Note: the PDK is modified. The flow below ran on ASAP7 with modified .lib files, in which the cells' delays, pin capacitances and power were randomly rescaled. The results are therefore not those of the original ASAP7. The other PDK files (.lef, .gds, wire RC) are unchanged.

<file path="config.mk">
export PLATFORM = asap7
export DESIGN_NAME = mcu_cmd_rx
export DESIGN_NICKNAME = d
export VERILOG_FILES = /design/src/rtl/mcu_cmd_pkg.sv /design/src/rtl/spi_byte_rx.sv /design/src/rtl/mcu_cmd_rx.sv
export SDC_FILE = /design/constraint.sdc
export NUM_CORES = 1
export LEC_CHECK = 0
export BUFFER_PORTS_ARGS = -buffer_cell BUFx2_ASAP7_75t_R
export CAP_MARGIN = 40
export CELL_PAD_IN_SITES_DETAIL_PLACEMENT = 0
export CELL_PAD_IN_SITES_GLOBAL_PLACEMENT = 1
export CORE_ASPECT_RATIO = 1.1
export CORE_UTILIZATION = 44
export CORNER = TC
export DETAILED_ROUTE_END_ITERATION = 6
export GPL_TIMING_DRIVEN = 1
export PLACE_DENSITY = 0.83
export SLEW_MARGIN = 20
export SYNTH_ARGS = -nofsm -noshare
export SYNTH_HDL_FRONTEND = slang
export SYNTH_HIERARCHICAL = 1
export SYNTH_MINIMUM_KEEP_SIZE = 0
export SYNTH_SLANG_ARGS = --single-unit
export TC_NLDM_LIB_FILES = /design/modified/asap7sc7p5t_AO_RVT_TT_nldm_211120.lib /design/modified/asap7sc7p5t_INVBUF_RVT_TT_nldm_220122.lib /design/modified/asap7sc7p5t_OA_RVT_TT_nldm_211120.lib /design/modified/asap7sc7p5t_SIMPLE_RVT_TT_nldm_211120.lib /design/modified/asap7sc7p5t_SEQ_RVT_TT_nldm_220123.lib
</file>
<file path="constraint.sdc">
# times in ps, capacitances in fF
create_clock -name clk -period 260 [get_ports clk]
set_clock_uncertainty 15 [all_clocks]
set_input_delay 13 -clock clk [delete_from_list [all_inputs] [get_ports clk]]
set_output_delay 13 -clock clk [all_outputs]
set_load 3 [all_outputs]
</file>
<file path="src/rtl/mcu_cmd_pkg.sv">
// Shared definitions for the MCU command receiver and the modulation selector.
// Holds the frame FSM states, the default header byte and the mode codes.
package mcu_cmd_pkg;

   typedef enum logic [1:0] {
      WAIT_HDR  = 2'd0,
      WAIT_MODE = 2'd1,
      WAIT_CSUM = 2'd2
   } frame_state_t;

   typedef enum logic [2:0] {
      MODE_AM   = 3'd0,
      MODE_DSB  = 3'd1,
      MODE_FM   = 3'd2,
      MODE_ASK  = 3'd3,
      MODE_FSK  = 3'd4,
      MODE_BPSK = 3'd5,
      MODE_QPSK = 3'd6
   } mode_t;

   localparam logic [7:0] HEADER_DEFAULT = 8'hA5;

   function automatic logic [7:0] frame_csum(input logic [7:0] hdr, input logic [7:0] mode);
      return hdr ^ mode;
   endfunction

endpackage

</file>
<file path="src/rtl/spi_byte_rx.sv">
// SPI mode-0 slave front end: synchronizes the MCU pins into clk, detects sck/cs_n
// edges, assembles MSB-first bytes and shifts the readback word out on miso.
module spi_byte_rx (
   input  logic       clk,
   input  logic       rst,
   input  logic       spi_sck,
   input  logic       spi_cs_n,
   input  logic       spi_mosi,
   input  logic       bit_clr,
   input  logic [7:0] tx_data,
   output logic       spi_miso,
   output logic [7:0] rx_byte,
   output logic       byte_done,
   output logic       cs_rise,
   output logic       partial
);

   logic [2:0] sck_q;
   logic [2:0] cs_q;
   logic [1:0] mosi_q;
   logic [2:0] bit_cnt;
   logic [7:0] shreg;
   logic       sck_rise;
   logic       sck_fall;
   logic       cs_fall;
   logic       cs_active;

   // Stages [1:0] are the synchronizer; stage [2] is the previous synchronized value.
   assign sck_rise  = sck_q[1] & ~sck_q[2];
   assign sck_fall  = ~sck_q[1] & sck_q[2];
   assign cs_rise   = cs_q[1] & ~cs_q[2];
   assign cs_fall   = ~cs_q[1] & cs_q[2];
   assign cs_active = ~cs_q[1];
   assign partial   = (bit_cnt != 3'd0);
   assign rx_byte   = shreg;

   always_ff @(posedge clk) begin
      if (!rst) begin
         sck_q     <= '0;
         cs_q      <= '0;
         mosi_q    <= '0;
         bit_cnt   <= '0;
         shreg     <= '0;
         byte_done <= 1'b0;
         spi_miso  <= 1'b0;
      end else begin
         sck_q     <= {sck_q[1:0], spi_sck};
         cs_q      <= {cs_q[1:0], spi_cs_n};
         mosi_q    <= {mosi_q[0], spi_mosi};
         byte_done <= 1'b0;

         if (cs_rise || bit_clr) begin
            bit_cnt <= '0;
         end else if (sck_rise && cs_active) begin
            shreg   <= {shreg[6:0], mosi_q[1]};
            bit_cnt <= bit_cnt + 3'd1;
            if (bit_cnt == 3'd7)
               byte_done <= 1'b1;
         end

         // After bit n is sampled the counter reads n+1, so ~bit_cnt selects the next MSB-first bit.
         if (cs_fall)
            spi_miso <= tx_data[7];
         else if (sck_fall && cs_active)
            spi_miso <= tx_data[~bit_cnt];
      end
   end

endmodule

</file>
<file path="src/rtl/mcu_cmd_rx.sv">
// MCU command receiver: validates HEADER/MODE/CSUM frames arriving over SPI and
// loads the accepted mode into cov_data, with cs_n-abort and inter-byte timeout.
module mcu_cmd_rx
   import mcu_cmd_pkg::*;
#(
   parameter logic [7:0] HEADER      = HEADER_DEFAULT,
   parameter int         TIMEOUT_CYC = 50000,
   parameter int         MODE_MAX    = int'(MODE_QPSK)
) (
   input  logic       clk,
   input  logic       rst,
   input  logic       spi_sck,
   input  logic       spi_cs_n,
   input  logic       spi_mosi,
   output logic       spi_miso,
   output logic [7:0] cov_data,
   output logic       cmd_valid,
   output logic       frame_err
);

   localparam int TW = $clog2(TIMEOUT_CYC + 1);

   frame_state_t state;
   frame_state_t state_post;
   frame_state_t state_n;
   logic [7:0]   rx_byte;
   logic         byte_done;
   logic         cs_rise;
   logic         partial;
   logic [7:0]   mode_q;
   logic [TW-1:0] tcnt;
   logic         timeout_hit;
   logic         csum_ok;
   logic         mode_ok;
   logic         accept;
   logic         reject;
   logic         abort;

   spi_byte_rx u_byte_rx (
      .clk       (clk),
      .rst       (rst),
      .spi_sck   (spi_sck),
      .spi_cs_n  (spi_cs_n),
      .spi_mosi  (spi_mosi),
      .bit_clr   (timeout_hit),
      .tx_data   (cov_data),
      .spi_miso  (spi_miso),
      .rx_byte   (rx_byte),
      .byte_done (byte_done),
      .cs_rise   (cs_rise),
      .partial   (partial)
   );

   assign csum_ok     = (rx_byte == frame_csum(HEADER, mode_q));
   assign mode_ok     = (int'({29'd0, mode_q[2:0]}) <= MODE_MAX);
   assign timeout_hit = (state != WAIT_HDR) && !byte_done && (tcnt == TW'(TIMEOUT_CYC - 1));

   always_ff @(posedge clk) begin
      if (!rst)
         state <= WAIT_HDR;
      else
         state <= state_n;
   end

   // A byte completing alongside a cs_n rise is consumed first (state_post), then the abort applies.
   always_comb begin
      state_post = state;
      if (byte_done) begin
         case (state)
            WAIT_HDR:  if (rx_byte == HEADER) state_post = WAIT_MODE;
            WAIT_MODE: state_post = WAIT_CSUM;
            WAIT_CSUM: state_post = WAIT_HDR;
            default:   state_post = WAIT_HDR;
         endcase
      end else if (timeout_hit) begin
         state_post = WAIT_HDR;
      end
      state_n = cs_rise ? WAIT_HDR : state_post;
   end

   always_comb begin
      accept = 1'b0;
      reject = 1'b0;
      abort  = 1'b0;
      if (byte_done && state == WAIT_CSUM) begin
         if (csum_ok && mode_ok)
            accept = 1'b1;
         else
            reject = 1'b1;
      end
      if (timeout_hit)
         abort = 1'b1;
      if (cs_rise && (state_post != WAIT_HDR || partial))
         abort = 1'b1;
   end

   always_ff @(posedge clk) begin
      if (!rst) begin
         cov_data  <= '0;
         cmd_valid <= 1'b0;
         frame_err <= 1'b0;
         mode_q    <= '0;
         tcnt      <= '0;
      end else begin
         cmd_valid <= accept;
         frame_err <= reject | (abort & ~accept);
         if (accept)
            cov_data <= mode_q;
         if (byte_done && state == WAIT_MODE)
            mode_q <= rx_byte;
         if (byte_done || state == WAIT_HDR)
            tcnt <= '0;
         else
            tcnt <= tcnt + TW'(1);
      end
   end

endmodule

</file>
<file path="asap7_excerpts/config.mk">
# Some lines of asap7/config.mk
# A value set with ?= is a default, which the design's own settings replace.
export DONT_USE_CELLS          = *x1p*_ASAP7* *xp*_ASAP7*
export DONT_USE_CELLS          += SDF* ICG*
export MIN_ROUTING_LAYER       ?= M2
export MIN_CLK_ROUTING_LAYER   ?= M4
export MAX_ROUTING_LAYER       ?= M7
</file>
<file path="asap7_excerpts/tech.lef">
# Some lines of asap7/lef/asap7_tech_1x_201209.lef
LAYER M2
  TYPE ROUTING ;
  DIRECTION HORIZONTAL ;
  WIDTH 0.018 ;
  PITCH 0.045 0.036 ;
END M2
LAYER M3
  TYPE ROUTING ;
  DIRECTION VERTICAL ;
  PITCH 0.036 ;
  WIDTH 0.018 ;
END M3
LAYER M4
  TYPE ROUTING ;
  DIRECTION HORIZONTAL ;
  PITCH 0.048 ;
  WIDTH 0.024 ;
END M4
LAYER M5
  TYPE ROUTING ;
  DIRECTION VERTICAL ;
  PITCH 0.048 ;
  WIDTH 0.024 ;
END M5
LAYER M6
  TYPE ROUTING ;
  DIRECTION HORIZONTAL ;
  PITCH 0.064 ;
  WIDTH 0.032 ;
END M6
LAYER M7
  TYPE ROUTING ;
  DIRECTION VERTICAL ;
  PITCH 0.064 ;
  WIDTH 0.032 ;
  TYPE ROUTING ;
  DIRECTION VERTICAL ;
END M7
# Some lines of asap7/lef/asap7sc7p5t_28_R_1x_220121a.lef
SITE asap7sc7p5t
  CLASS CORE ;
  SIZE 0.054 BY 0.270 ;
END asap7sc7p5t
</file>
<file path="asap7_excerpts/setRC.tcl">
# Some lines of asap7/setRC.tcl
# kohm/um and fF/um, for estimates until the routed wires are extracted.
set_layer_rc -layer M2 -resistance 4.62311E-02 -capacitance 1.84542E-01
set_layer_rc -layer M3 -resistance 3.63251E-02 -capacitance 1.53955E-01
set_layer_rc -layer M4 -resistance 2.03083E-02 -capacitance 1.89434E-01
set_layer_rc -layer M5 -resistance 1.93005E-02 -capacitance 1.71593E-01
set_layer_rc -layer M6 -resistance 1.18619E-02 -capacitance 1.76146E-01
set_layer_rc -layer M7 -resistance 1.25311E-02 -capacitance 1.47030E-01
set_wire_rc -signal -resistance 3.23151E-02 -capacitance 1.73323E-01
set_wire_rc -clock -resistance 5.13971E-02 -capacitance 1.44549E-01
</file>
<file path="asap7_excerpts/modified/cells.lib">
/* modified .lib: these are not the original PDK's values */
/* An excerpt, not the whole library; the values are the modified ones that the flow read. It holds,
   for a selection of cell families, the type with the most total area after synthesis of run 1. It
   also covers part of the worst setup path after synthesis of run 1. Delay tables are given for
   some arcs of that path, cut to the rows and columns near its slews and loads. Of an arc's
   conditions, only those that set its delay on the path are kept. Further tables are examples, with
   their first few index points only. Units and nominal conditions, the same in each file, are given
   once. Everything else is left out. */
/* /design/modified/asap7sc7p5t_AO_RVT_TT_nldm_211120.lib (modified) */
library (asap7sc7p5t_AO_RVT_TT_nldm_211120) {
  delay_model : table_lookup;
  capacitive_load_unit (1,ff);
  leakage_power_unit : "1pW";
  time_unit : "1ps";
  voltage_unit : "1V";
  nom_voltage : 0.7;
  lu_table_template (delay_template_7x7_x1) {
    variable_1 : input_net_transition;
    variable_2 : total_output_net_capacitance;
  }
  cell (AOI21x1_ASAP7_75t_R) {
    area : 0.11664;
    leakage_power () {
      value : 115.533;
    }
    pin (Y) {
      direction : output;
      function : "(!A1 * !B) + (!A2 * !B)";
      max_capacitance : 23.04;
      timing () {
        related_pin : "A1";
        timing_sense : negative_unate;
        timing_type : combinational;
        cell_rise (delay_template_7x7_x1) {
          index_1 ("5, 10, 20");
          index_2 ("0.36, 0.72, 1.44");
          values ( \
            "8.71743, 10.3477, 13.4802", \
            "10.0481, 11.6629, 14.8141", \
            "12.0334, 13.9774, 17.4793" \
          );
        }
      }
    }
    pin (A1) {
      direction : input;
      capacitance : 1.26827;
      rise_capacitance : 1.25267;
      fall_capacitance : 1.26827;
    }
    pin (A2) {
      direction : input;
      capacitance : 1.09815;
      rise_capacitance : 1.09815;
      fall_capacitance : 1.09721;
    }
    pin (B) {
      direction : input;
      capacitance : 1.29318;
      rise_capacitance : 1.29318;
      fall_capacitance : 1.29094;
    }
  }
}
/* /design/modified/asap7sc7p5t_INVBUF_RVT_TT_nldm_220122.lib (modified) */
library (asap7sc7p5t_INVBUF_RVT_TT_nldm_211120) {
  lu_table_template (delay_template_7x7_x1) {
    variable_1 : input_net_transition;
    variable_2 : total_output_net_capacitance;
  }
  cell (BUFx12f_ASAP7_75t_R) {
    area : 0.26244;
    pin (Y) {
      direction : output;
      function : "A";
      max_capacitance : 368.64;
      timing () {
        related_pin : "A";
        timing_sense : positive_unate;
        timing_type : combinational;
        cell_rise (delay_template_7x7_x1) {
          index_1 ("5, 10, 20");
          index_2 ("5.76, 11.52");
          values ( \
            "18.3753, 21.508", \
            "20.5228, 23.6519", \
            "24.4347, 27.5488" \
          );
        }
      }
    }
    pin (A) {
      direction : input;
      capacitance : 2.64745;
      rise_capacitance : 2.64745;
      fall_capacitance : 2.64579;
    }
  }
  cell (BUFx6f_ASAP7_75t_R) {
    area : 0.1458;
    leakage_power () {
      value : 671.206;
    }
    pin (Y) {
      direction : output;
      function : "A";
      max_capacitance : 184.32;
    }
    pin (A) {
      direction : input;
      capacitance : 1.35924;
      rise_capacitance : 1.35791;
      fall_capacitance : 1.35924;
    }
  }
  cell (INVx1_ASAP7_75t_R) {
    area : 0.04374;
    leakage_power () {
      value : 52.6936;
    }
    pin (Y) {
      direction : output;
      function : "!A";
      max_capacitance : 46.08;
      timing () {
        related_pin : "A";
        timing_sense : negative_unate;
        timing_type : combinational;
        cell_rise (delay_template_7x7_x1) {
          index_1 ("10, 20");
          index_2 ("0.72, 1.44");
          values ( \
            "7.65544, 10.222", \
            "10.202, 13.4364" \
          );
        }
      }
    }
    pin (A) {
      direction : input;
      capacitance : 0.576533;
      rise_capacitance : 0.576533;
      fall_capacitance : 0.576272;
    }
  }
}
/* /design/modified/asap7sc7p5t_OA_RVT_TT_nldm_211120.lib (modified) */
library (asap7sc7p5t_OA_RVT_TT_nldm_211120) {
  lu_table_template (delay_template_7x7_x1) {
    variable_1 : input_net_transition;
    variable_2 : total_output_net_capacitance;
  }
  power_lut_template (power_template_7x7_x1) {
    variable_1 : input_transition_time;
    variable_2 : total_output_net_capacitance;
  }
  cell (OA211x2_ASAP7_75t_R) {
    area : 0.11664;
    leakage_power () {
      value : 215.487;
    }
    pin (Y) {
      direction : output;
      function : "(A1 * B * C) + (A2 * B * C)";
      max_capacitance : 92.16;
      timing () {
        related_pin : "B";
        timing_sense : positive_unate;
        timing_type : combinational;
        when : "(A1 * A2 * C)";
        cell_fall (delay_template_7x7_x1) {
          index_1 ("5, 10");
          index_2 ("1.44, 2.88");
          values ( \
            "25.9666, 28.9333", \
            "27.2582, 30.2498" \
          );
        }
      }
      internal_power () {
        related_pin : "C";
        when : "(!A1 * A2 * B)";
        rise_power (power_template_7x7_x1) {
          index_1 ("5, 10");
          index_2 ("1.44, 2.88");
          values ( \
            "0.202521, 0.209173", \
            "0.200399, 0.207201" \
          );
        }
      }
    }
    pin (A1) {
      direction : input;
      capacitance : 0.512497;
      rise_capacitance : 0.507279;
      fall_capacitance : 0.512497;
    }
    pin (A2) {
      direction : input;
      capacitance : 0.542753;
      rise_capacitance : 0.542484;
      fall_capacitance : 0.542753;
    }
    pin (B) {
      direction : input;
      capacitance : 0.413503;
      rise_capacitance : 0.413503;
      fall_capacitance : 0.406926;
    }
    pin (C) {
      direction : input;
      capacitance : 0.424677;
      rise_capacitance : 0.424677;
      fall_capacitance : 0.415649;
    }
  }
}
/* /design/modified/asap7sc7p5t_SIMPLE_RVT_TT_nldm_211120.lib (modified) */
library (asap7sc7p5t_SIMPLE_RVT_TT_nldm_211120) {
  lu_table_template (delay_template_7x7_x1) {
    variable_1 : input_net_transition;
    variable_2 : total_output_net_capacitance;
  }
  power_lut_template (power_template_7x7_x1) {
    variable_1 : input_transition_time;
    variable_2 : total_output_net_capacitance;
  }
  cell (AND3x1_ASAP7_75t_R) {
    area : 0.08748;
    leakage_power () {
      value : 100.76;
    }
    pin (Y) {
      direction : output;
      function : "(A * B * C)";
      max_capacitance : 46.08;
    }
    pin (A) {
      direction : input;
      capacitance : 0.737194;
      rise_capacitance : 0.736378;
      fall_capacitance : 0.737194;
    }
    pin (B) {
      direction : input;
      capacitance : 0.691269;
      rise_capacitance : 0.691269;
      fall_capacitance : 0.676376;
    }
    pin (C) {
      direction : input;
      capacitance : 0.690362;
      rise_capacitance : 0.690362;
      fall_capacitance : 0.674096;
    }
  }
  cell (AND5x2_ASAP7_75t_R) {
    area : 0.2916;
    pin (Y) {
      direction : output;
      function : "(A * B * C * D * E)";
      max_capacitance : 368.64;
      timing () {
        related_pin : "D";
        timing_sense : positive_unate;
        timing_type : combinational;
        cell_rise (delay_template_7x7_x1) {
          index_1 ("10, 20");
          index_2 ("5.76, 11.52, 23.04");
          values ( \
            "40.9913, 51.6229, 70.8682", \
            "42.779, 53.4052, 72.6582" \
          );
        }
      }
    }
    pin (A) {
      direction : input;
      capacitance : 1.24677;
      rise_capacitance : 1.23945;
      fall_capacitance : 1.24677;
    }
    pin (B) {
      direction : input;
      capacitance : 1.18621;
      rise_capacitance : 1.18621;
      fall_capacitance : 1.14354;
    }
    pin (C) {
      direction : input;
      capacitance : 1.22227;
      rise_capacitance : 1.22227;
      fall_capacitance : 1.17877;
    }
    pin (D) {
      direction : input;
      capacitance : 1.18452;
      rise_capacitance : 1.18452;
      fall_capacitance : 1.13335;
    }
    pin (E) {
      direction : input;
      capacitance : 1.16867;
      rise_capacitance : 1.16867;
      fall_capacitance : 1.1195;
    }
  }
  cell (NAND2x1_ASAP7_75t_R) {
    area : 0.08748;
    leakage_power () {
      value : 157.837;
    }
    pin (Y) {
      direction : output;
      function : "(!A) + (!B)";
      max_capacitance : 46.08;
      timing () {
        related_pin : "B";
        timing_sense : negative_unate;
        timing_type : combinational;
        cell_fall (delay_template_7x7_x1) {
          index_1 ("10, 20, 40");
          index_2 ("0.72, 1.44, 2.88");
          values ( \
            "6.02636, 7.60313, 10.6667", \
            "7.55969, 9.70051, 13.1318", \
            "9.54874, 12.5054, 17.1437" \
          );
        }
      }
      internal_power () {
        related_pin : "B";
        rise_power (power_template_7x7_x1) {
          index_1 ("5, 10");
          index_2 ("0.72, 1.44");
          values ( \
            "0.180322, 0.187495", \
            "0.173228, 0.178848" \
          );
        }
      }
    }
    pin (A) {
      direction : input;
      capacitance : 0.901067;
      rise_capacitance : 0.901067;
      fall_capacitance : 0.868114;
    }
    pin (B) {
      direction : input;
      capacitance : 0.901201;
      rise_capacitance : 0.899847;
      fall_capacitance : 0.901201;
    }
  }
  cell (NOR2x1_ASAP7_75t_R) {
    area : 0.08748;
    leakage_power () {
      value : 124.735;
    }
    pin (Y) {
      direction : output;
      function : "(!A * !B)";
      max_capacitance : 46.08;
      timing () {
        related_pin : "A";
        timing_sense : negative_unate;
        timing_type : combinational;
        cell_rise (delay_template_7x7_x1) {
          index_1 ("5, 10");
          index_2 ("0.72, 1.44");
          values ( \
            "11.6802, 15.211", \
            "13.5724, 17.1312" \
          );
        }
      }
    }
    pin (A) {
      direction : input;
      capacitance : 1.28174;
      rise_capacitance : 1.23359;
      fall_capacitance : 1.28174;
    }
    pin (B) {
      direction : input;
      capacitance : 1.30199;
      rise_capacitance : 1.30199;
      fall_capacitance : 1.29883;
    }
  }
  cell (OR3x1_ASAP7_75t_R) {
    area : 0.08748;
    leakage_power () {
      value : 136.325;
    }
    pin (Y) {
      direction : output;
      function : "(A) + (B) + (C)";
      max_capacitance : 46.08;
    }
    pin (A) {
      direction : input;
      capacitance : 0.644745;
      rise_capacitance : 0.644745;
      fall_capacitance : 0.642459;
    }
    pin (B) {
      direction : input;
      capacitance : 0.602838;
      rise_capacitance : 0.5905;
      fall_capacitance : 0.602838;
    }
    pin (C) {
      direction : input;
      capacitance : 0.603149;
      rise_capacitance : 0.589661;
      fall_capacitance : 0.603149;
    }
  }
  cell (OR4x1_ASAP7_75t_R) {
    area : 0.10206;
    pin (Y) {
      direction : output;
      function : "(A) + (B) + (C) + (D)";
      max_capacitance : 46.08;
      timing () {
        related_pin : "A";
        timing_sense : positive_unate;
        timing_type : combinational;
        cell_fall (delay_template_7x7_x1) {
          index_1 ("20, 40");
          index_2 ("0.72, 1.44, 2.88");
          values ( \
            "27.5509, 30.7731, 35.9748", \
            "32.0797, 35.279, 40.44" \
          );
        }
      }
    }
    pin (A) {
      direction : input;
      capacitance : 0.649831;
      rise_capacitance : 0.649831;
      fall_capacitance : 0.645823;
    }
    pin (B) {
      direction : input;
      capacitance : 0.601522;
      rise_capacitance : 0.589771;
      fall_capacitance : 0.601522;
    }
    pin (C) {
      direction : input;
      capacitance : 0.597077;
      rise_capacitance : 0.585362;
      fall_capacitance : 0.597077;
    }
    pin (D) {
      direction : input;
      capacitance : 0.618283;
      rise_capacitance : 0.604723;
      fall_capacitance : 0.618283;
    }
  }
  cell (XOR2x2_ASAP7_75t_R) {
    area : 0.16038;
    leakage_power () {
      value : 335.013;
    }
    pin (Y) {
      direction : output;
      function : "(A * !B) + (!A * B)";
      max_capacitance : 92.16;
      timing () {
        related_pin : "A";
        timing_sense : positive_unate;
        timing_type : combinational;
        when : "!B";
        cell_rise (delay_template_7x7_x1) {
          index_1 ("5, 10");
          index_2 ("1.44, 2.88");
          values ( \
            "16.5741, 19.385", \
            "17.442, 20.251" \
          );
        }
      }
    }
    pin (A) {
      direction : input;
      capacitance : 1.14184;
      rise_capacitance : 1.04054;
      fall_capacitance : 1.14184;
    }
    pin (B) {
      direction : input;
      capacitance : 1.20532;
      rise_capacitance : 1.20532;
      fall_capacitance : 1.19578;
    }
  }
}
/* /design/modified/asap7sc7p5t_SEQ_RVT_TT_nldm_220123.lib (modified) */
library (asap7sc7p5t_SEQ_RVT_TT_nldm_220123) {
  lu_table_template (delay_template_7x7) {
    variable_1 : input_net_transition;
    variable_2 : total_output_net_capacitance;
  }
  power_lut_template (passive_power_template_7x1) {
    variable_1 : input_transition_time;
  }
  cell (DFFHQNx1_ASAP7_75t_R) {
    area : 0.2916;
    leakage_power () {
      value : 365.282;
    }
    pin (QN) {
      direction : output;
      function : "IQN";
      max_capacitance : 46.08;
      timing () {
        related_pin : "CLK";
        timing_sense : non_unate;
        timing_type : rising_edge;
        cell_fall (delay_template_7x7) {
          index_1 ("5, 10, 20");
          index_2 ("1.44, 2.88, 5.76, 11.52");
          values ( \
            "41.5159, 48.3348, 58.5244, 75.4423", \
            "42.9405, 49.7601, 59.95, 76.8638", \
            "45.6243, 52.4425, 62.635, 79.5546" \
          );
        }
      }
    }
    pin (CLK) {
      direction : input;
      capacitance : 0.564936;
      rise_capacitance : 0.564616;
      fall_capacitance : 0.564936;
      internal_power () {
        when : "(!D * !QN)";
        fall_power (passive_power_template_7x1) {
          index_1 ("5, 10");
          values ( \
            "0.642697, 0.638854" \
          );
        }
      }
    }
    pin (D) {
      direction : input;
      capacitance : 0.664998;
      rise_capacitance : 0.664998;
      fall_capacitance : 0.66129;
    }
    ff (IQN,IQNN) {
      clocked_on : "CLK";
      next_state : "!D";
    }
  }
}
</file>
The following results are with the modified .lib, not the original.
### The excerpt's cells in the synthesized netlist of run 1

Instances and area:

| cell type | count | total area (um2) |
|---|---|---|
| DFFHQNx1 | 57 | 16.621 |
| NAND2x1 | 31 | 2.712 |
| OA211x2 | 22 | 2.566 |
| INVx1 | 51 | 2.231 |
| AND3x1 | 23 | 2.012 |
| OR3x1 | 9 | 0.787 |
| XOR2x2 | 4 | 0.642 |
| OR4x1 | 6 | 0.612 |
| AOI21x1 | 4 | 0.467 |
| BUFx6f | 3 | 0.437 |
| NOR2x1 | 4 | 0.350 |
| AND5x2 | 1 | 0.292 |
| BUFx12f | 1 | 0.262 |
| other types (21) | 62 | 6.882 |
| total | 278 | 36.873 |

### Slew, load and delay along the worst setup path after synthesis of run 1

OpenSTA, ideal clock, no wires.

| start of the path | value |
|---|---|
| path kind | register -> register |
| clock arrival at the launching flip-flop | 0.0 ps |

Arc by arc:

| cell type | pins | edges | slew at the input (ps) | fanout | load capacitance (fF) | arc delay (ps) | output arrival (ps) |
|---|---|---|---|---|---|---|---|
| DFFHQNx1 | CLK to QN | rise to fall | 0.0 | 6 | 4.88 | 54.0 | 54.0 |
| OR4x1 | A to Y | fall to fall | 39.0 | 3 | 2.21 | 37.8 | 91.8 |
| INVx1 | A to Y | fall to rise | 19.4 | 1 | 1.18 | 12.1 | 103.9 |
| AND5x2 | D to Y | rise to rise | 13.9 | 5 | 3.59 | 37.7 | 141.6 |
| OR4x1 | D to Y | rise to rise | 20.9 | 1 | 1.36 | 18.0 | 159.7 |
| BUFx6f | A to Y | rise to rise | 12.3 | 7 | 8.05 | 25.8 | 185.4 |
| BUFx12f | A to Y | rise to rise | 19.5 | 10 | 6.14 | 24.4 | 209.9 |
| NAND2x1 | B to Y | rise to fall | 11.9 | 1 | 0.41 | 5.6 | 215.4 |
| OA211x2 | B to Y | fall to fall | 5.9 | 1 | 0.66 | 24.6 | 240.0 |

| at the end point | value |
|---|---|
| arrival | 240.0 ps |
| data required time | 240.1 ps |
| slack | 0.0 ps |

The following results are with the modified .lib, not the original.
==> results.tsv, run 1 <==
metric	value	unit
Worst EP required	322	ps
Reg power frac	61.2	%
total count of max-transition violations in the final report	0	
number of global-route vias before repair	2318	
NetSw	0.130	mW
via count	2353	
most common cell after layout, fill and taps aside	DFFHQNx1	
Critical Path Sink	u_byte_rx/bit_cnt[0]$_SDFFE_PP0P_	
DP Cell Count	367	
Max-Cap Viols	0	
Core Region	82.2	sq um
commonest cells after routing, fill and taps aside	57 x DFFHQNx1, 51 x INVx1, 39 x BUFx2	
Synth Instances	278	
# setup viols final	0	
Crit Path Category	reg2reg	
post-route cell area	42.5	sq um
hold path start	rst	
startpoint types	flip-flop	
die height	11.6	um
CTS Buf Count	9	
Fin Setup TNS	0	ps
GP Congestion	0.523	
Pint	0.352	mW
Final Hold Viols	0	
Max clock buf depth	2	
total leakage power	56.3	nW
post-synthesis instance area	36.9	sq um
RSZ-0062 raised after global routing	false	
Max VDD drop	2.61	mV
R2R cell count	8	
GRT busiest layer	M2	
Sw Ratio	27.0	%
syn_nets	283	
worst-path fanout max	5	
# rows	35	
Mean Syn Cell Area	0.133	sq um
CP arrival	315	ps
CP dominant cell by count	INVx1	
M4 WL	24	um
post-synthesis sequential area ratio	45.1	%
share of layout cells above drive strength 1	35.5	%
post-route insts no fill	397	
I/O pin total	16	
post-CTS setup buffers	0	
power per cell area	11300	mW/mm^2
WL M2	256	um
first-pass GRT wire length	988	um
DR vias/cell	5.93	
nets	328	
dpl cell area	40.2	sq um
Filler cells	475	
clock tree root driver cell	BUFx2	
DRC Markers	0	
Die W	10.7	um
later-pin clock latency in the skew report	81	ps
worst slew pin tran	111	ps
M2 Use GR	14.1	%
crit path capture type	flip-flop	
die area	124	sq um
Fmax achieved	3960	MHz
pin count of the biggest net entering global routing	22	
PortBufs	15	
Fin Hold WS	16.8	ps
antenna-violating nets left	0	
setup slack at placement	12.1	ps
Routed WL	572	um
hpwl dp	415	um
r2r setup slk	7	ps
GRT overflow	0	
M3 Track Usage GR	11.7	%
worst hold path depth	5	
DRT Pass-1 Iters	4	
Wirelength per Cell	1.44	um
register bit total from synthesis	57	
Starting Density	44.9	%
reg2reg end	u_byte_rx/bit_cnt[0]$_SDFFE_PP0P_	
clk slew on worst S/H paths	44	ps
M3 wire length	272	um
area grow syn2layout	15.3	%
CP peak stage delay	61	ps
min Tclk post-route	253	ps
status	complete, no violations	
power share of the clock group	32.5	%
Antenna Cells	0	
# clock sinks	57	
Synth warnings	33	
Comb power frac	6.3	%
Worst path slowest cell	DFFHQNx1	
count of distinct cell types in the synthesized netlist	34	
CTS tree	done	
GR Util M4	2.02	%
worst path cell trace	OR4x1 > INVx1 > AND5x2 > BUFx3 > INVx1 > OA211x2 > AND2x2 > OA21x2	
Critical path origin	tcnt[0]$_SDFF_PP0_	
1st-iter DRT viols	60	
GRT Total Usage	6.18	%
H-tree levels	3	
Tightest Hold Check Type	in2reg	
final worst slack	7.17	ps
slew margin rel.	65.4	%
reg-to-reg startpoint	tcnt[0]$_SDFF_PP0_	
Tcrit/Tclk final	97.2	%
[logic make-up (layout without fill, tap and decap cells)]
logic type / Yosys count / after routing / share of synthesized area (%)
AO/OA/AOI/OAI: 50 / 50 / 16.6
buffers and inverters: 61 / 110 / 9.17
AND/OR/NAND/NOR: 104 / 104 / 26.5
flip-flops: 57 / 57 / 45.1
XOR/XNOR: 6 / 6 / 2.65
[cells in the mapped netlist, drive strengths merged]
master / instances / share of area [%]
DFFHQN: 57 / 45
INV: 52 / 6.2
NAND2: 31 / 7.4
AND3: 23 / 5.5
OA211: 22 / 7.0
AND2: 17 / 4.3
BUF: 9 / 2.9
OR3: 9 / 2.1
OAI22: 8 / 3.2
OR4: 7 / 2.0
AOI21: 4 / 1.3
NOR2: 4 / 0.95
OA21: 4 / 1.1
OAI21: 4 / 1.3
OR2: 4 / 0.95
XOR2: 4 / 1.7
AND4: 3 / 0.83
AND5: 3 / 1.4
AO21: 3 / 0.71
AOI22: 2 / 0.79
OR5: 2 / 0.63
XNOR2: 2 / 0.91
AOI211: 1 / 0.47
NAND3: 1 / 0.43
OA222: 1 / 0.47
OA22: 1 / 0.40
[power by group through the flow]
stage,logic [mW],registers [mW],clock network (mW)
final,0.0302,0.295,0.157
after global placement,0.0266,0.309,0
after detailed placement,0.0267,0.309,0
after floorplan,0.0235,0.308,0
after global routing,0.0318,0.295,0.169
after CTS,0.0302,0.295,0.159
[critical path: cells and delay by family, from the launching register on]
kind,cells,cell delay (ps)
flip-flops,1,61
AND/OR/NAND/NOR,3,86
buffers and inverters,3,45
AO/OA/AOI/OAI,2,41
[worst min path at each step]
stage                                                end  slack (ps)
after global placement     u_byte_rx/sck_q[0]$_SDFF_PN0_          23
final                       u_byte_rx/cs_q[0]$_SDFF_PN0_          17
after global routing      u_byte_rx/mosi_q[0]$_SDFF_PN0_          13
after floorplan             u_byte_rx/cs_q[0]$_SDFF_PN0_           3
after CTS                  u_byte_rx/sck_q[0]$_SDFF_PN0_          15
after detailed placement    u_byte_rx/cs_q[0]$_SDFF_PN0_          23
[per-layer routing]
metal | vias to the layer above | share of wire, %
M7 | - | 0
M6 | 0 | 0
M5 | 0 | 3.1
M4 | 18 | 4.2
M3 | 56 | 48
M2 | 1260 | 45
M1 | 1019 | -
[registers in the layout (all words and copies together), names as in the netlist]
name	flops
u_byte_rx/cs_q	3
u_byte_rx/spi_miso	1
tcnt	16
u_byte_rx/byte_done	1
state	2
cov_data	8
cmd_valid	1
mode_q	8
u_byte_rx/mosi_q	2
u_byte_rx/sck_q	3
u_byte_rx/rx_byte	8
u_byte_rx/bit_cnt	3
frame_err	1
[final cells by class]
cell class | instances | area [sq um] | share of cell area, %
Inverter | 52 | 2.30 | 5.42
Multi-Input combinational cell | 160 | 16.9 | 39.7
Timing Repair Buffer | 43 | 3.44 | 8.09
Clock buffer | 10 | 0.773 | 1.82
Tap cell | 70 | 2.04 | 4.80
Clock inverter | 5 | 0.452 | 1.06
Sequential cell | 57 | 16.6 | 39.1
[timing repair]
action | in CTS | in global routing
hold buffers | 15 | 0
resized for setup | 0 | 1
endpoints found under the setup margin | 0 | 8
hold endpoints to repair | 24 | 0
[through the flow]
step | utilization (%) | total power [mW]
4_1_cts | 51.7 | 0.485
3_5_place_dp | 48.9 | 0.335
6_report | 51.7 | 0.482
2_1_floorplan | - | 0.332
3_3_place_gp | 48.9 | 0.335
5_1_grt | 51.7 | 0.496
Power figures use the tool's default switching activity.
==> inputs of run 2 (changes only) <==
- ABC_AREA: default -> 0
- CELL_PAD_IN_SITES_DETAIL_PLACEMENT: 0 -> 1
- CELL_PAD_IN_SITES_GLOBAL_PLACEMENT: 1 -> 2
- CORE_UTILIZATION: 44 -> 37
- PLACE_DENSITY: 0.83 -> 0.84
The following results are with the modified .lib, not the original.
==> results.tsv, run 2 (synthesis gave the netlist of run 1 again) <==
metric	value	unit
status	complete, no violations	
Antenna Cells	0	
slew margin rel.	64.6	%
Tightest Hold Check Type	in2reg	
worst slew pin tran	113	ps
Filler cells	630	
post-route cell area	42.4	sq um
DR vias/cell	6.05	
pin count of the biggest net entering global routing	20	
footprint of the multi-input gates	16.9	sq um
die area	144	sq um
clk slew on worst S/H paths	41	ps
hpwl dp	453	um
Tcrit/Tclk final	95.6	%
most common cell after layout, fill and taps aside	DFFHQNx1	
CP peak stage delay	60	ps
# clock sinks	57	
Buf/Inv on CP	0	
Max-Cap Viols	0	
dpl cell area	40.1	sq um
area grow syn2layout	15.0	%
CTS tree	done	
power per cell area	11300	mW/mm^2
Worst path slowest cell	DFFHQNx1	
total count of max-transition violations in the final report	0	
Fmax achieved	4020	MHz
DRC Markers	0	
final worst slack	11.5	ps
min Tclk post-route	249	ps
die height	12.5	um
post-CTS setup buffers	0	
Final Hold Viols	0	
CP dominant cell by count	OR4x1	
1st-iter DRT viols	43	
via count	2425	
antenna-violating nets left	0	
PortBufs	15	
later-pin clock latency in the skew report	81	ps
CTS Buf Count	9	
CP top delay family	simple AND/OR/NAND/NOR gates	
RSZ-0062 raised after global routing	false	
crit path capture type	flip-flop	
# rows	38	
Fin Setup TNS	0	ps
Largest Register	tcnt	
share of layout cells above drive strength 1	34.8	%
Starting Density	38.0	%
Max clock buf depth	2	
Die W	11.5	um
setup slack at placement	9.94	ps
commonest cells after routing, fill and taps aside	57 x DFFHQNx1, 52 x INVx1, 39 x BUFx2	
Worst EP required	314	ps
nets	326	
first-pass GRT wire length	1.08	mm
GRT overflow	0	
Max VDD drop	2.69	mV
worst-path fanout max	5	
total leakage power	55.5	nW
Wirelength per Cell	1.57	um
startpoint types	flip-flop	
Routed WL	629	um
post-route insts no fill	401	
clock tree root driver cell	BUFx2	
Crit Path Category	reg2reg	
CP arrival	302	ps
number of global-route vias before repair	2455	
Core Region	97.0	sq um
max reg flops	16	
I/O pin total	16	
GRT Total Usage	5.80	%
DP Cell Count	371	
final core utilization	43.7	%
H-tree levels	3	
# setup viols final	0	
DRT Pass-1 Iters	3	
GP Congestion	0.521	
Sequential Area	16.6	sq um
worst path cell trace	OR5x1 > OR4x1 > OR4x1 > XNOR2x1 > AND2x4	
==> run 2: cell types whose count changed in the layout (fill, tap and decap cells not counted), sizes merged <==
cell / delta
BUF: -1
INV: -1
==> run 2: per-stage QoR <==
step                total power [mW]  hold WS [ps]
CTS                            0.481          13.7
detailed placement             0.335          22.7
floorplan                      0.332          2.79
global placement               0.335          22.6
finish                         0.478          17.3
global route                   0.490          13.8
==> run 2: worst paths after layout <==
kind,cells past startpoint,to,slack [ps],from
worst max-delay path,5,tcnt[15]$_SDFF_PP0_,11,tcnt[8]$_SDFF_PP0_
worst min register to register,1,cov_data[5]$_SDFFE_PN0P_,25,cov_data[5]$_SDFFE_PN0P_
worst min-delay path,6,state[0]$_SDFF_PP0_,17,rst
worst max register to register,5,tcnt[15]$_SDFF_PP0_,11,tcnt[8]$_SDFF_PP0_
==> run 2: timing repair <==
item,4_1_cts,5_1_grt
endpoints found under the setup margin,0,8
hold buffers,15,0
hold endpoints to repair,25,0
resized for setup,0,1
==> run 2: worst register-to-register path: cells and delay by family, from the launching register on <==
kind	cells	stage delay, ps
flops	1	60
xor+xnor	1	13
simple gates	4	148
==> run 2: cell type report <==
cell class	instances	share of cell area, %
clock inverter	4	0.653
tap	76	5.23
timing repair buffer	41	7.57
inverter	52	5.43
sequential	57	39.2
clock buffer	11	2.10
multi-input combinational	160	39.8
==> run 2: routing by layer <==
metal / routed length [um] / global-route usage [%] / up-vias / part of all wire (%)
M1: - / - / 1014 / -
M3: 317 / 12.1 / 60 / 50
M4: 26 / 1.54 / 21 / 4.1
M5: 21 / 2.62 / 0 / 3.3
M2: 262 / 12.1 / 1330 / 42
M6: 0 / 0 / 0 / 0
M7: 0 / 0 / - / 0
==> run 2: power by group <==
group	internal, mW	leakage (nW)	switching, mW	total [mW]
sequential	0.293	19.9	0.00259	0.295
combinational	0.0148	33.8	0.0149	0.0297
clock	0.0459	1.74	0.107	0.153
total	0.353	55.5	0.125	0.478
==> inputs of run 3 (changes only) <==
- BUFFER_PORTS_ARGS: -buffer_cell BUFx2_ASAP7_75t_R -> default
- CORE_UTILIZATION: 37 -> 38
- DONT_BUFFER_PORTS: default -> 1
- PLACE_DENSITY: 0.84 -> 0.83
The following results are with the modified .lib, not the original.
==> results.tsv, run 3 (synthesis gave the netlist of run 1 again) <==
metric	value	unit
footprint of the multi-input gates	16.9	sq um
R2R cell count	8	
share of layout cells above drive strength 1	32.6	%
Antenna Cells	0	
Max clock buf depth	2	
Sequential Area	16.6	sq um
setup slack at placement	0.440	ps
M3 wire length	308	um
r2r setup slk	3	ps
final core utilization	44.4	%
first-pass GRT wire length	1.06	mm
most common cell after layout, fill and taps aside	DFFHQNx1	
startpoint types	flip-flop	
# setup viols final	0	
# rows	37	
Filler cells	602	
hold path start	rst	
PortBufs	0	
die area	140	sq um
Final Hold Viols	0	
Max-Cap Viols	0	
Routed WL	620	um
worst slew pin tran	131	ps
DR vias/cell	5.95	
Largest Register	tcnt	
Fmax achieved	3900	MHz
Endpoint, Worst Hold	tcnt[1]$_SDFF_PP0_	
max reg flops	16	
status	complete, no violations	
clk slew on worst S/H paths	43	ps
antenna-violating nets left	0	
CTS tree	done	
CTS Buf Count	9	
1st-iter DRT viols	42	
min Tclk post-route	257	ps
Reg power frac	61.1	%
later-pin clock latency in the skew report	82	ps
GP Congestion	0.514	
RSZ-0062 raised after global routing	false	
worst hold path depth	3	
Tcrit/Tclk final	98.7	%
area grow syn2layout	12.5	%
Max Used Layer	M5	
DP Cell Count	352	
post-route cell area	41.5	sq um
power per cell area	11600	mW/mm^2
Pint	0.351	mW
DRT Pass-1 Iters	3	
total count of max-transition violations in the final report	0	
final worst slack	3.39	ps
reg-to-reg startpoint	tcnt[7]$_SDFF_PP0_	
M4 WL	29	um
H-tree levels	3	
commonest cells after routing, fill and taps aside	57 x DFFHQNx1, 51 x INVx1, 31 x NAND2x1	
number of global-route vias before repair	2355	
Comb power frac	6.0	%
# clock sinks	57	
pin count of the biggest net entering global routing	32	
post-route insts no fill	387	
slew margin rel.	59.1	%
power share of the clock group	32.9	%
Core Region	93.3	sq um
Starting Density	39.5	%
Die W	11.4	um
via count	2301	
NetSw	0.132	mW
Max VDD drop	2.50	mV
clock tree root driver cell	BUFx2	
Tightest Hold Check Type	in2reg	
CP arrival	321	ps
Fin Setup TNS	0	ps
dpl cell area	38.8	sq um
GRT Total Usage	6.01	%
DRC Markers	0	
hpwl dp	441	um
Crit Path Category	reg2reg	
Sw Ratio	27.2	%
Wirelength per Cell	1.60	um
GRT overflow	0	
Worst EP required	324	ps
total leakage power	53.0	nW
nets	313	
crit path capture type	flip-flop	
worst-path fanout max	5	
die height	12.3	um
WL M2	264	um
reg2reg end	u_byte_rx/bit_cnt[0]$_SDFFE_PP0P_	
I/O pin total	16	
[run 3: cell type report]
cell class,count,area share (%)
flip-flops and latches,57,40.1
multi-input cells,160,40.7
repair buffers,28,5.41
clock buffers,10,1.86
clock inverters,6,1.16
well taps,74,5.20
inverters,52,5.56
[run 3: worst max-delay path, stage by stage (launching register included)]
cell and delay (ps):
DFFHQNx1 60, AND4x1 28, AND3x1 23, AND5x2 34, BUFx3 26, INVx1 8
OA211x2 30, AND2x2 18, OA21x2 12
[run 3: timing repair]
item,4_1_cts,5_1_grt
resized for setup,1,0
hold buffers,18,0
endpoints found under the setup margin,8,1
endpoints found under the hold margin,57,0
setup buffers,0,1
[run 3: per-stage QoR]
step,hold WS [ps],power (mW)
3_3_place_gp,2.87,0.331
5_1_grt,0.991,0.499
2_1_floorplan,2.79,0.332
6_report,2.11,0.483
4_1_cts,0.284,0.486
3_5_place_dp,2.95,0.332
[run 3: how the worst max path moves through the flow]
stage | start | to | slack, ps | depth (start not counted)
finish | tcnt[7]$_SDFF_PP0_ | u_byte_rx/bit_cnt[0]$_SDFFE_PP0P_ | 3 | 8
global route | tcnt[7]$_SDFF_PP0_ | u_byte_rx/bit_cnt[0]$_SDFFE_PP0P_ | 2 | 8
CTS | tcnt[7]$_SDFF_PP0_ | u_byte_rx/bit_cnt[0]$_SDFFE_PP0P_ | 2 | 8
detailed placement | tcnt[7]$_SDFF_PP0_ | u_byte_rx/rx_byte[3]$_SDFFE_PN0P_ | 0.4 | 5
global placement | tcnt[7]$_SDFF_PP0_ | u_byte_rx/rx_byte[3]$_SDFFE_PN0P_ | 7 | 5
floorplan | tcnt[0]$_SDFF_PP0_ | u_byte_rx/rx_byte[7]$_SDFFE_PN0P_ | 0.04 | 8
[run 3: power by group through the flow]
stage	Combinational [mW]	Sequential, mW	Clock (mW)
3_5_place_dp	0.0229	0.309	0
3_3_place_gp	0.0226	0.309	0
2_1_floorplan	0.0235	0.308	0
4_1_cts	0.0291	0.295	0.162
5_1_grt	0.0307	0.295	0.173
6_report	0.0290	0.295	0.159
[run 3: per-layer routing]
layer	track usage, %	vias to the layer above
M1	-	990
M2	12.8	1251
M3	11.8	49
M4	2.59	11
M5	2.29	0
M6	0	0
M7	0	-
